<file path="src/rtl/score_display_fsm_if.sv">
// Bus between the top-level reaction-timer controller and the score-display state block.
// The controller side drives en, KEY and score; the display side returns segments and best score.
interface score_display_fsm_if #(
    parameter int unsigned NUM_DIGITS = 3
);
    logic                    en;
    logic [1:0]              KEY;
    logic [4*NUM_DIGITS-1:0] score;
    logic [8*NUM_DIGITS-1:0] hex;
    logic [4*NUM_DIGITS-1:0] best;
    logic                    best_valid;
    logic [3:0]              out_state;

    modport master (output en, KEY, score, input hex, best, best_valid, out_state);
    modport slave  (input en, KEY, score, output hex, best, best_valid, out_state);
endinterface

</file>
<file path="src/rtl/score_display_fsm.sv">
// Score-display state of the reaction timer: shows a captured BCD score, then hands over.
// Optional best-score register, "new best" blink and KEY[1] clear are built with BEST_SCORE_EN.
module score_display_fsm #(
    parameter int unsigned NUM_DIGITS = 3,
    parameter int unsigned TICK_DIV   = 50000,
    parameter int unsigned HOLD_MS    = 3000,
    parameter int unsigned BLINK_MS   = 250,
    parameter logic [3:0]  STATE_SELF = 4'd3,
    parameter logic [3:0]  STATE_NEXT = 4'd4
) (
    input logic                clk,
    input logic                rst_n,
    score_display_fsm_if.slave bus
);
    localparam int unsigned SW      = 4 * NUM_DIGITS;
    localparam int unsigned HW      = 8 * NUM_DIGITS;
    localparam int unsigned TICK_W  = (TICK_DIV > 1) ? $clog2(TICK_DIV) : 1;
    localparam int unsigned MS_W    = $clog2(HOLD_MS + 1);
    localparam int unsigned BLINK_W = (BLINK_MS > 1) ? $clog2(BLINK_MS) : 1;

    typedef enum logic [1:0] {StIdle, StShow, StDone} state_t;

    state_t            state_q, state_d;
    logic [SW-1:0]     cap_q, cap_d;
    logic [TICK_W-1:0] tick_q, tick_d;
    logic [MS_W-1:0]   ms_q, ms_d;
    logic [HW-1:0]     hex_q, hex_d;
    logic [1:0]        key_s1_q, key_s2_q, key_s3_q, press_q;
    logic              tick_wrap, capture, blank_phase, lead;

    assign tick_wrap = (tick_q == TICK_W'(TICK_DIV - 1));
    assign capture   = (state_q == StIdle) && bus.en;

    // Two sync flops, one history flop, then a registered one-cycle press pulse
    always_ff @(posedge clk or negedge rst_n) begin
        if (!rst_n) begin
            key_s1_q <= 2'b11;
            key_s2_q <= 2'b11;
            key_s3_q <= 2'b11;
            press_q  <= 2'b00;
        end else begin
            key_s1_q <= bus.KEY;
            key_s2_q <= key_s1_q;
            key_s3_q <= key_s2_q;
            press_q  <= key_s3_q & ~key_s2_q;
        end
    end

    always_comb begin
        state_d = state_q;
        cap_d   = cap_q;
        tick_d  = tick_q;
        ms_d    = ms_q;
        if (!bus.en) begin
            state_d = StIdle;
            tick_d  = '0;
            ms_d    = '0;
        end else begin
            unique case (state_q)
                StIdle: begin
                    cap_d   = bus.score;
                    tick_d  = '0;
                    ms_d    = '0;
                    state_d = StShow;
                end
                StShow: begin
                    tick_d = tick_wrap ? '0 : tick_q + TICK_W'(1);
                    if (tick_wrap) begin
                        ms_d = ms_q + MS_W'(1);
                    end
                    // Exit on the very edge that brings ms up to HOLD_MS, or on a skip press
                    if (press_q[0] || (tick_wrap && ms_q == MS_W'(HOLD_MS - 1))) begin
                        state_d = StDone;
                    end
                end
                StDone: ;
                default: state_d = StIdle;
            endcase
        end
    end

`ifdef BEST_SCORE_EN
    logic [SW-1:0]      best_q, best_d;
    logic               best_valid_q, best_valid_d, new_best_q, new_best_d;
    logic [BLINK_W-1:0] blink_cnt_q, blink_cnt_d;
    logic               blink_off_q, blink_off_d;

    function automatic logic score_ok(input logic [SW-1:0] v);
        logic ok;
        ok = (v != '0);
        for (int i = 0; i < int'(NUM_DIGITS); i++) begin
            if (v[4*i +: 4] > 4'd9) ok = 1'b0;
        end
        return ok;
    endfunction

    always_comb begin
        best_d       = best_q;
        best_valid_d = best_valid_q;
        new_best_d   = new_best_q;
        if (state_q == StIdle && press_q[1]) begin
            best_valid_d = 1'b0;
        end
        if (capture) begin
            new_best_d = 1'b0;
            if (score_ok(bus.score) && (!best_valid_d || bus.score < best_q)) begin
                best_d       = bus.score;
                best_valid_d = 1'b1;
                new_best_d   = 1'b1;
            end
        end
    end

    always_comb begin
        blink_cnt_d = blink_cnt_q;
        blink_off_d = blink_off_q;
        if (!bus.en || state_q != StShow) begin
            blink_cnt_d = '0;
            blink_off_d = 1'b0;
        end else if (tick_wrap) begin
            if (blink_cnt_q == BLINK_W'(BLINK_MS - 1)) begin
                blink_cnt_d = '0;
                blink_off_d = ~blink_off_q;
            end else begin
                blink_cnt_d = blink_cnt_q + BLINK_W'(1);
            end
        end
    end

    always_ff @(posedge clk or negedge rst_n) begin
        if (!rst_n) begin
            best_q       <= '0;
            best_valid_q <= 1'b0;
            new_best_q   <= 1'b0;
            blink_cnt_q  <= '0;
            blink_off_q  <= 1'b0;
        end else begin
            best_q       <= best_d;
            best_valid_q <= best_valid_d;
            new_best_q   <= new_best_d;
            blink_cnt_q  <= blink_cnt_d;
            blink_off_q  <= blink_off_d;
        end
    end

    assign bus.best       = best_q;
    assign bus.best_valid = best_valid_q;
    assign blank_phase    = new_best_q & blink_off_q;
`else
    logic unused_clear_press;
    assign unused_clear_press = press_q[1];
    assign bus.best           = '0;
    assign bus.best_valid     = 1'b0;
    assign blank_phase        = 1'b0;
`endif

    function automatic logic [7:0] seg7(input logic [3:0] d);
        logic [7:0] s;
        case (d)
            4'd0:    s = 8'hC0;
            4'd1:    s = 8'hF9;
            4'd2:    s = 8'hA4;
            4'd3:    s = 8'hB0;
            4'd4:    s = 8'h99;
            4'd5:    s = 8'h92;
            4'd6:    s = 8'h82;
            4'd7:    s = 8'hF8;
            4'd8:    s = 8'h80;
            4'd9:    s = 8'h90;
            default: s = 8'hBF;
        endcase
        return s;
    endfunction

    // Display follows the current state; dropping en blanks on the very next edge
    always_comb begin
        hex_d = '1;
        lead  = 1'b1;
        if (bus.en && (state_q == StDone || (state_q == StShow && !blank_phase))) begin
            for (int i = int'(NUM_DIGITS) - 1; i >= 0; i--) begin
                if (lead && i != 0 && cap_q[4*i +: 4] == 4'd0) begin
                    hex_d[8*i +: 8] = 8'hFF;
                end else begin
                    lead            = 1'b0;
                    hex_d[8*i +: 8] = seg7(cap_q[4*i +: 4]);
                end
            end
        end
    end

    always_ff @(posedge clk or negedge rst_n) begin
        if (!rst_n) begin
            state_q <= StIdle;
            cap_q   <= '0;
            tick_q  <= '0;
            ms_q    <= '0;
            hex_q   <= '1;
        end else begin
            state_q <= state_d;
            cap_q   <= cap_d;
            tick_q  <= tick_d;
            ms_q    <= ms_d;
            hex_q   <= hex_d;
        end
    end

    assign bus.hex       = hex_q;
    assign bus.out_state = (state_q == StDone) ? STATE_NEXT : STATE_SELF;
endmodule

</file>
<file path="src/flat_wrapper.sv">
// flat-port wrapper written by rule: the top's interface ports become plain ports
module score_display_fsm_flat 
#(
    parameter int unsigned NUM_DIGITS = 3,
    parameter int unsigned TICK_DIV   = 50000,
    parameter int unsigned HOLD_MS    = 3000,
    parameter int unsigned BLINK_MS   = 250,
    parameter logic [3:0]  STATE_SELF = 4'd3,
    parameter logic [3:0]  STATE_NEXT = 4'd4
)
  (clk, rst_n, bus_en, bus_KEY, bus_score, bus_hex, bus_best, bus_best_valid, bus_out_state);
  score_display_fsm_if #(.NUM_DIGITS(NUM_DIGITS)) bus_i ();
  input logic clk;
  input logic rst_n;
  input wire logic [$bits(bus_i.en)-1:0] bus_en;
  input wire logic [$bits(bus_i.KEY)-1:0] bus_KEY;
  input wire logic [$bits(bus_i.score)-1:0] bus_score;
  output wire logic [$bits(bus_i.hex)-1:0] bus_hex;
  output wire logic [$bits(bus_i.best)-1:0] bus_best;
  output wire logic [$bits(bus_i.best_valid)-1:0] bus_best_valid;
  output wire logic [$bits(bus_i.out_state)-1:0] bus_out_state;
  assign bus_i.en = bus_en;
  assign bus_i.KEY = bus_KEY;
  assign bus_i.score = bus_score;
  assign bus_hex = bus_i.hex;
  assign bus_best = bus_i.best;
  assign bus_best_valid = bus_i.best_valid;
  assign bus_out_state = bus_i.out_state;
  score_display_fsm #(.NUM_DIGITS(NUM_DIGITS), .TICK_DIV(TICK_DIV), .HOLD_MS(HOLD_MS), .BLINK_MS(BLINK_MS), .STATE_SELF(STATE_SELF), .STATE_NEXT(STATE_NEXT)) u_core (.clk(clk), .rst_n(rst_n), .bus(bus_i));
endmodule
</file>
<file path="config.mk">
export PLATFORM = ihp-sg13g2
export DESIGN_NAME = score_display_fsm_flat
export DESIGN_NICKNAME = d
export VERILOG_FILES = /design/src/rtl/score_display_fsm_if.sv /design/src/rtl/score_display_fsm.sv /design/src/flat_wrapper.sv
export SDC_FILE = /design/constraint.sdc
export NUM_CORES = 1
export LEC_CHECK = 0
export ABC_AREA = 1
export BUFFER_PORTS_ARGS = -buffer_cell sg13g2_buf_2
export CAP_MARGIN = 40
export CORE_UTILIZATION = 40
export CTS_CLUSTER_SIZE = 4
export DETAILED_ROUTE_END_ITERATION = 16
export GPL_ROUTABILITY_DRIVEN = 0
export HOLD_SLACK_MARGIN = 0.1
export SLEW_MARGIN = 20
export SYNTH_ARGS = -nofsm -noshare
export SYNTH_HDL_FRONTEND = slang
export SYNTH_SLANG_ARGS = --single-unit
</file>
<file path="constraint.sdc">
create_clock -name clk -period 1.2 [get_ports clk]
set_input_delay 0.06 -clock clk [delete_from_list [all_inputs] [get_ports clk]]
set_output_delay 0.06 -clock clk [all_outputs]
set_load 0.01 [all_outputs]
</file>
==> key figures, run 1 <==
Setup path
  • Critical path launch point: u_core.tick_q[0]
  • Crit path top cell by count: nand2_1
  • Reg2reg setup slack: 0.04 ns
  • Worst path required time: 1.41 ns
  • Critical path's slowest cell: dfrbpq_2
  • CP arrival: 1.37 ns
  • Critical Path Max Stage Delay: 0.19 ns
  • Cell Chain, Critical Path: nand2_2 -> nor3_2 -> nand4_1 -> buf_2 -> nor3_2 -> nand2_1 -> nand2_1 -> nand3_1 -> nand2_1
  • Worst Setup Start Kind: flip-flop
  • CP Buf/Inv Count: 1
  • CP Class: reg2reg
  • CP endpoint: u_core.tick_q[15]
  • R2R depth: 9
  • Highest net fanout along the worst path: 4
  • Crit path depth: 9
  • Worst reg2reg endpoint: u_core.tick_q[15]
  • CP endpoint kind: flip-flop
  • Critical R2R Launch: u_core.tick_q[0]
  • Worst path top cell family by delay: simple AND/OR/NAND/NOR gates

Cells and area
  • Most common cell after layout, fill and taps aside: inv_1
  • Util after Layout: 0.516
  • Most frequent cells in the layout: 83 x inv_1, 63 x dfrbpq_1, 50 x nor2_1, 44 x buf_2, 40 x buf_1
  • Ant. Diodes: 0
  • Non-Filler Instances: 507
  • Final Cell Area: 0.00726 mm^2
  • Fill cells: 810
  • Share of cells above drive strength 1: 0.191
  • Reg area: 0.00329 mm^2
  • Area delta synth->final: 25.4%
  • Nets@finish: 513
  • Multi-input gate area: 0.00195 mm^2

Flow run
  • Max Cap Violations: 0

Yosys
  • Synth Warn #: 1
  • Synth Instances: 383
  • Post-synth cell types: 27
  • Main synth FF type: dfrbpq_1
  • Post-Syn Area: 0.00579 mm^2
  • Mean Syn Cell Area: 15.1 um^2
  • #FFs+latches synth: 67
  • Synth area leaders: dfrbpq_1 57%, inv_1 7.0%, nor2_1 6.5%
  • Yosys top cell by area: dfrbpq_1
  • Share of the yosys chip area belonging to registers: 0.567
  • Top cell type's share of synthesized area: 0.567

Status
  • Run status: complete, but fails checks
  • Failing checks: fanout limit

Timing
  • Setup ws final: 0.0446 ns
  • RSZ-0062 raised after global routing: true
  • Post-layout min period: 1.16 ns
  • Worst Skew: 0.00328 ns
  • Worst slew pin tran: 0.327 ns
  • Max-fanout violation count: 1
  • Setup TNS: 0 ns
  • Pins Over Slew Limit: 0
  • Hold slack: 0.195 ns
  • Fin. Hold Viols: 0
  • Final period util: 0.963
  • # setup viols final: 0
  • Max Freq: 865 MHz
  • Relative slew margins: 0.870

Floorplan
  • Die area: 0.0241 mm^2
  • IO Pins: 58
  • Core ar.: 0.0141 mm^2
  • Well Taps: 0
  • Placement Rows: 31
  • Die Span Y: 155 um
  • Initial Utilization: 0.412
  • Die Wd: 155 um

Route
  • Drt drc: 0
  • Post-Route WL: 9.86 mm
  • WL per Instance: 19.5 um
  • DR iter-0 viols: 102
  • Wl on Metal2: 5.57 mm
  • Routed vias: 2,632
  • Drt via density: 5.19
  • WL Metal3: 4.17 mm
  • DR WL Metal4: 125 um
  • Final ANT Viol Nets: 0
  • Pre-antenna DRT Iters: 5

Power and ir drop
  • Leak: 462 nW
  • VDD IR max: 0.00839 V
  • Pwr dens: 942 mW/mm^2
  • Total power: 6.84 mW

Clock network
  • Clk root buf: buf_4
  • CTS Buffer Depth: 2
  • Clock Pin Slew Worst Setup and Hold Paths: 0.03 ns
  • Clock latency on the worst-skew pair: 0.33 ns
  • Cts bufs inserted: 17
  • # H-tree levels: 4
  • CTS tree: built
  • Sink Count: 67

Placement
  • Port-buffer cells: 39
  • Post-DP HPWL: 7.33 mm
  • Placed Cells: 452
  • Dpl cell area: 0.00641 mm^2
  • Pre-CTS setup slack: -0.000222 ns

GRT
  • First-pass GRT wire length: 15.9 mm
  • Initial antenna violation count: 0
  • Tot GR Track Use: 0.0585
  • Largest net degree at the start of global routing: 17
  • Vias in the first global route: 2,728
  • Grt ovf: 0

Min path
  • Worst hold-check path type: in2reg
[power breakdown]
| group | switching [mW] | total, mW | internal, mW |
|---|---|---|---|
| clock network | 0.631 | 1.67 | 1.04 |
| registers | 0.171 | 3.81 | 3.64 |
| logic | 0.839 | 1.36 | 0.518 |
[sequential cells by signal (all words and copies together), names as in the netlist]
name	cells
u_core.bus.hex	21
u_core.cap_q	12
u_core.key_s1_q	1
u_core.key_s2_q	1
u_core.key_s3_q	1
u_core.ms_q	12
u_core.press_q	1
u_core.state_q	2
u_core.tick_q	16
[cells in the mapped netlist, drive strengths merged (2+ instances only)]
master / n
a21oi: 39
a221oi: 2
buf: 24
dfrbpq: 67
inv: 75
nand2: 33
nand2b: 2
nand3: 20
nand3b: 2
nand4: 5
nor2: 56
nor2b: 7
nor3: 25
nor4: 2
o21ai: 19
[worst min path at each step]
stage               start                  to  cells past startpoint
2_1_floorplan  bus_KEY[0]  u_core.key_s1_q[0]                      1
3_3_place_gp   bus_KEY[0]  u_core.key_s1_q[0]                      2
3_5_place_dp   bus_KEY[0]  u_core.key_s1_q[0]                      2
4_1_cts        bus_KEY[0]  u_core.key_s1_q[0]                      3
5_1_grt        bus_KEY[0]  u_core.key_s1_q[0]                      3
6_report       bus_KEY[0]  u_core.key_s1_q[0]                      3
[what timing repair did]
item                                   CTS  global route
pin swaps                                1            12
hold buffers                            15             0
endpoints found under the hold margin   25             0
resized for setup                        0            17
setup endpoints to repair                1            35
setup buffers                            0            10
[tightest hold or removal path: stages]
cell	delay, ns
dlygate4sd3_1	0.34
buf_2	0.07
inv_1	0.02
[cells by family after synthesis]
group                  share of synthesized area
AOI/OAI and AO/OA                         0.0978
buffers and inverters                      0.102
DFF                                        0.567
muxes                                    0.00313
other                                    0.00251
and+or+nand+nor                            0.228
[final cells by class]
type | count | area share
Multi-Input combinational cell | 215 | 0.268
Inverter | 75 | 0.0575
Timing Repair Buffer | 103 | 0.140
Clock buffer | 17 | 0.0540
Sequential cell | 67 | 0.453
Clock inverter | 13 | 0.00975
Tie cell | 17 | 0.0170
[per-layer routing]
layer / GRT usage / vias to the layer above / share of wire
Metal1: - / 1475 / -
Metal2: 0.150 / 1130 / 0.56
Metal3: 0.0904 / 27 / 0.42
Metal4: 0 / 0 / 0.013
Metal5: 0 / - / 0
Power figures use the tool's default switching activity.
==> inputs of run 2 (changes only) <==
SETUP_SLACK_MARGIN = 0.1   (was unset)
==> key figures, run 2 (same netlist as run 1, synthesis figures left out) <==
Timing
  • Worst Skew: 0.00360 ns
  • RSZ-0062 raised after global routing: true
  • # setup viols final: 0
  • Final period util: 0.967
  • Relative slew margins: 0.867
  • Max-fanout violation count: 1
  • Hold slack: 0.195 ns
  • Max Freq: 862 MHz
  • Fin. Hold Viols: 0
  • Pins Over Slew Limit: 0
  • Worst slew pin tran: 0.334 ns
  • Post-layout min period: 1.16 ns

GRT
  • First-pass GRT wire length: 16.4 mm
  • Initial antenna violation count: 0
  • Tot GR Track Use: 0.0604
  • Grt ovf: 0
  • Vias in the first global route: 2,782
  • Largest net degree at the start of global routing: 17

Route
  • Post-Route WL: 10.3 mm
  • WL per Instance: 19.6 um
  • Final ANT Viol Nets: 0
  • Routed vias: 2,713
  • Pre-antenna DRT Iters: 4
  • DR iter-0 viols: 109
  • Drt drc: 0
  • Drt via density: 5.15

Cells and area
  • Share of cells above drive strength 1: 0.239
  • Most common cell after layout, fill and taps aside: inv_1
  • Max reg flops: 21
  • Fill cells: 802
  • Most frequent cells in the layout: 81 x inv_1, 60 x dfrbpq_1, 55 x buf_1, 48 x buf_2, 43 x nor2_1
  • Util after Layout: 0.534
  • Area delta synth->final: 29.8%
  • Non-Filler Instances: 527
  • Nets@finish: 533
  • Ant. Diodes: 0

Setup path
  • CP endpoint kind: flip-flop
  • Worst Setup Start Kind: flip-flop
  • Worst path required time: 1.41 ns
  • Highest net fanout along the worst path: 4
  • Worst reg2reg endpoint: u_core.tick_q[14]
  • CP arrival: 1.37 ns
  • R2R depth: 8
  • CP Class: reg2reg
  • Critical R2R Launch: u_core.tick_q[1]
  • Reg2reg setup slack: 0.04 ns

Power and ir drop
  • Leak: 448 nW
  • VDD IR max: 0.0105 V
  • Total power: 6.89 mW
  • Pwr dens: 918 mW/mm^2

Clock network
  • Clock latency on the worst-skew pair: 0.33 ns
  • CTS tree: built
  • Clock Pin Slew Worst Setup and Hold Paths: 0.03 ns
  • Clk root buf: buf_4
  • # H-tree levels: 4
  • Cts bufs inserted: 17
  • Sink Count: 67
  • CTS Buffer Depth: 2

Floorplan
  • Placement Rows: 31
  • Die Span Y: 155 um
  • Initial Utilization: 0.412
  • IO Pins: 58
  • Core ar.: 0.0141 mm^2
  • Die Wd: 155 um
  • Die area: 0.0241 mm^2
  • Well Taps: 0

Min path
  • Worst Hold End: u_core.key_s1_q[0]
  • Worst hold-check path type: in2reg
  • Worst Hold Depth: 3
  • Hold Path Origin: bus_KEY[0]

Placement
  • Post-DP HPWL: 7.33 mm
  • Placed Cells: 452
  • Port-buffer cells: 39

Status
  • Run status: complete, but fails checks
  • Failing checks: fanout limit

Flow run
  • Max Cap Violations: 0
## run 2: layout make-up
cell class / count / area, um^2 / area share
Sequential cell: 67 / 3290 / 0.439
Multi-Input combinational cell: 215 / 2030 / 0.270
Timing Repair Buffer: 123 / 1180 / 0.157
Inverter: 75 / 425 / 0.0565
Clock buffer: 17 / 392 / 0.0522
Tie cell: 17 / 123 / 0.0164
Clock inverter: 13 / 70.8 / 0.00942
## run 2: critical path, cell delays in order, from the launching register on
cell,delay (ns)
dfrbpq_2,0.19
nand2_2,0.07
nor3_2,0.16
nand4_1,0.19
nor3_2,0.15
buf_1,0.11
inv_2,0.04
nor3_2,0.08
nor3_2,0.05
## run 2: through the flow
step	cell area (um^2)	TNS, ns	setup WS [ns]
2_1_floorplan	5900	0	0.132
3_3_place_gp	6410	0	0.0444
3_5_place_dp	6410	-0.000222	-0.000222
4_1_cts	7280	0	0.0789
5_1_grt	7510	-0.175	-0.0426
6_report	7510	0	0.0396
## run 2: timing repair
| item | in CTS | in global routing |
|---|---|---|
| setup endpoints to repair | 30 | 40 |
| gates resized for setup | 14 | 36 |
| hold buffers | 15 | 0 |
| setup buffers | 14 | 16 |
| pin swaps | 15 | 16 |
| endpoints found under the hold margin | 25 | 0 |
## run 2: where the power goes
| part | switching, mW | internal (mW) |
|---|---|---|
| clock network | 0.632 | 1.04 |
| registers | 0.173 | 3.64 |
| logic | 0.865 | 0.546 |
## run 2: worst max-delay path by stage
stage                           startpoint                 to  slack [ns]
after floorplan             u_core.ms_q[0]    u_core.ms_q[11]        0.13
after global placement    u_core.tick_q[1]     u_core.ms_q[4]        0.04
after detailed placement  u_core.tick_q[1]  u_core.tick_q[15]     -0.0002
after CTS                 u_core.tick_q[1]  u_core.tick_q[15]        0.08
after global routing      u_core.tick_q[1]  u_core.tick_q[14]       -0.04
final                     u_core.tick_q[1]  u_core.tick_q[14]        0.04
## run 2: per-layer routing
layer / GRT usage / routed length [um]
Metal3: 0.0926 / 4220
Metal2: 0.156 / 5890
Metal5: 0 / 0
Metal4: 0 / 211
==> inputs of run 3 (changes only) <==
clock period = 1.05 ns   (was 1.2 ns; I/O delays follow)
==> key figures, run 3 (same netlist as run 1, synthesis figures left out) <==
Cells and area
  • Nets@finish: 565
  • Multi-input gate area: 0.00214 mm^2
  • Most frequent cells in the layout: 82 x buf_1, 79 x inv_1, 61 x dfrbpq_1, 49 x buf_2, 37 x nor2_1
  • Share of cells above drive strength 1: 0.272
  • Util after Layout: 0.563
  • Area delta synth->final: 36.8%
  • Non-Filler Instances: 559
  • Fill cells: 760
  • Max reg flops: 21
  • Ant. Diodes: 0
  • Reg area: 0.00329 mm^2
  • Most common cell after layout, fill and taps aside: buf_1

Floorplan
  • Die area: 0.0241 mm^2
  • Die Span Y: 155 um
  • Placement Rows: 31
  • Die Wd: 155 um
  • IO Pins: 58
  • Well Taps: 0
  • Initial Utilization: 0.412
  • Core ar.: 0.0141 mm^2

Flow run
  • Max Cap Violations: 0

Timing
  • # setup viols final: 25
  • Post-layout min period: 1.16 ns
  • Relative slew margins: 0.901
  • Worst slew pin tran: 0.249 ns
  • Fin. Hold Viols: 0
  • Max Freq: 861 MHz
  • Final period util: 1.11
  • Pins Over Slew Limit: 0
  • Setup ws final: -0.112 ns
  • Worst Skew: 0.00400 ns
  • Max-fanout violation count: 1
  • RSZ-0062 raised after global routing: true

Clock network
  • # H-tree levels: 4
  • Clock latency on the worst-skew pair: 0.33 ns
  • CTS tree: built
  • Clk root buf: buf_4
  • Cts bufs inserted: 17
  • Clock Pin Slew Worst Setup and Hold Paths: 0.03 ns
  • CTS Buffer Depth: 2
  • Sink Count: 67

GRT
  • Largest net degree at the start of global routing: 17
  • Initial antenna violation count: 0
  • First-pass GRT wire length: 17.1 mm
  • GR Util Metal3: 0.0894
  • GRT Metal2 Usage: 0.167
  • Vias in the first global route: 2,775
  • Tot GR Track Use: 0.0620
  • Most crowded layer after global routing: Metal2
  • Grt ovf: 0
  • Grt Metal4 use: 0

Setup path
  • Worst path required time: 1.25 ns
  • CP endpoint kind: flip-flop
  • CP arrival: 1.36 ns
  • CP Class: reg2reg
  • Worst Setup Start Kind: flip-flop
  • Highest net fanout along the worst path: 6

Route
  • Final ANT Viol Nets: 0
  • Routed vias: 2,863
  • Pre-antenna DRT Iters: 4
  • WL per Instance: 19.4 um
  • Post-Route WL: 10.9 mm
  • DR iter-0 viols: 128
  • Drt drc: 0
  • Drt via density: 5.12

Power and ir drop
  • Comb pwr share: 0.226
  • Leak: 434 nW
  • Switching part of the total: 0.250
  • Pwr dens: 1030 mW/mm^2
  • Internal power: 6.09 mW
  • NetSw: 2.03 mW
  • Sequential power share: 0.538
  • VDD IR max: 0.0145 V
  • Clock power share: 0.236

Placement
  • Placed Cells: 484
  • Post-DP HPWL: 7.59 mm
  • Port-buffer cells: 39

Min path
  • Worst hold-check path type: in2reg

Status
  • Run status: complete, but fails checks
  • Failing checks: fanout limit, setup timing
[run 3: power groups by stage]
| stage | sequential [mW] | clock [mW] | combinational, mW |
|---|---|---|---|
| after global placement | 4.38 | 0 | 1.48 |
| after detailed placement | 4.39 | 0 | 1.51 |
| final | 4.37 | 1.92 | 1.84 |
| after floorplan | 4.34 | 0 | 0.975 |
| after CTS | 4.35 | 1.96 | 1.66 |
| after global routing | 4.41 | 2.08 | 2.06 |
[run 3: stage by stage]
step                      worst slack (ns)  instance area (um^2)  power [mW]  hold slack, ns  TNS (ns)
after global placement             -0.0611                  6650        5.86           0.162    -0.450
after CTS                          -0.0725                  7640        7.97           0.110    -0.908
after floorplan                    0.00823                  5970        5.32           0.103         0
after detailed placement           -0.0756                  6650        5.89           0.165    -0.950
final                               -0.112                  7920        8.12           0.125     -1.71
after global routing                -0.217                  7920        8.55           0.107     -4.18
[run 3: worst paths after layout]
check | startpoint | to | slack (ns) | depth (start not counted)
min in group asynchronous | rst_n | u_core.bus.hex[4] | 0.41 | 3
min reg2reg | u_core.key_s1_q[0] | u_core.key_s2_q[0] | 0.19 | 0
min | bus_en | u_core.cap_q[11] | 0.13 | 4
max | u_core.tick_q[0] | u_core.ms_q[8] | -0.11 | 11
max reg2reg | u_core.tick_q[0] | u_core.ms_q[8] | -0.11 | 11
max in group asynchronous | rst_n | u_core.press_q[0] | 0.36 | 4
[run 3: area by class of cell]
type                       count  share of cell area
clock inverter                13             0.00894
tie                           17              0.0156
timing repair buffer         155               0.186
clock buffer                  17              0.0495
sequential                    67               0.416
multi-input combinational    215               0.270
inverter                      75              0.0545
[run 3: repair_timing]
item	CTS	global route
gates resized for setup	25	41
pin swaps	19	18
endpoints found under the hold margin	20	0
setup endpoints to repair	49	48
setup buffers	19	10
hold buffers	16	0
[run 3: critical path, cell delays in order (launching register included)]
cell	delay [ns]
dfrbpq_2	0.19
nand2_2	0.07
nor2_2	0.10
nand2_2	0.07
nor2_2	0.06
nand2_2	0.09
nand2_2	0.06
nand2_2	0.12
buf_1	0.11
nor2b_2	0.07
buf_1	0.08
nor3_1	0.03
[run 3: routing by layer]
layer / part of all wire / routed length (um)
Metal2: 0.60 / 6470
Metal3: 0.38 / 4130
Metal4: 0.024 / 265
Metal5: 0 / 0
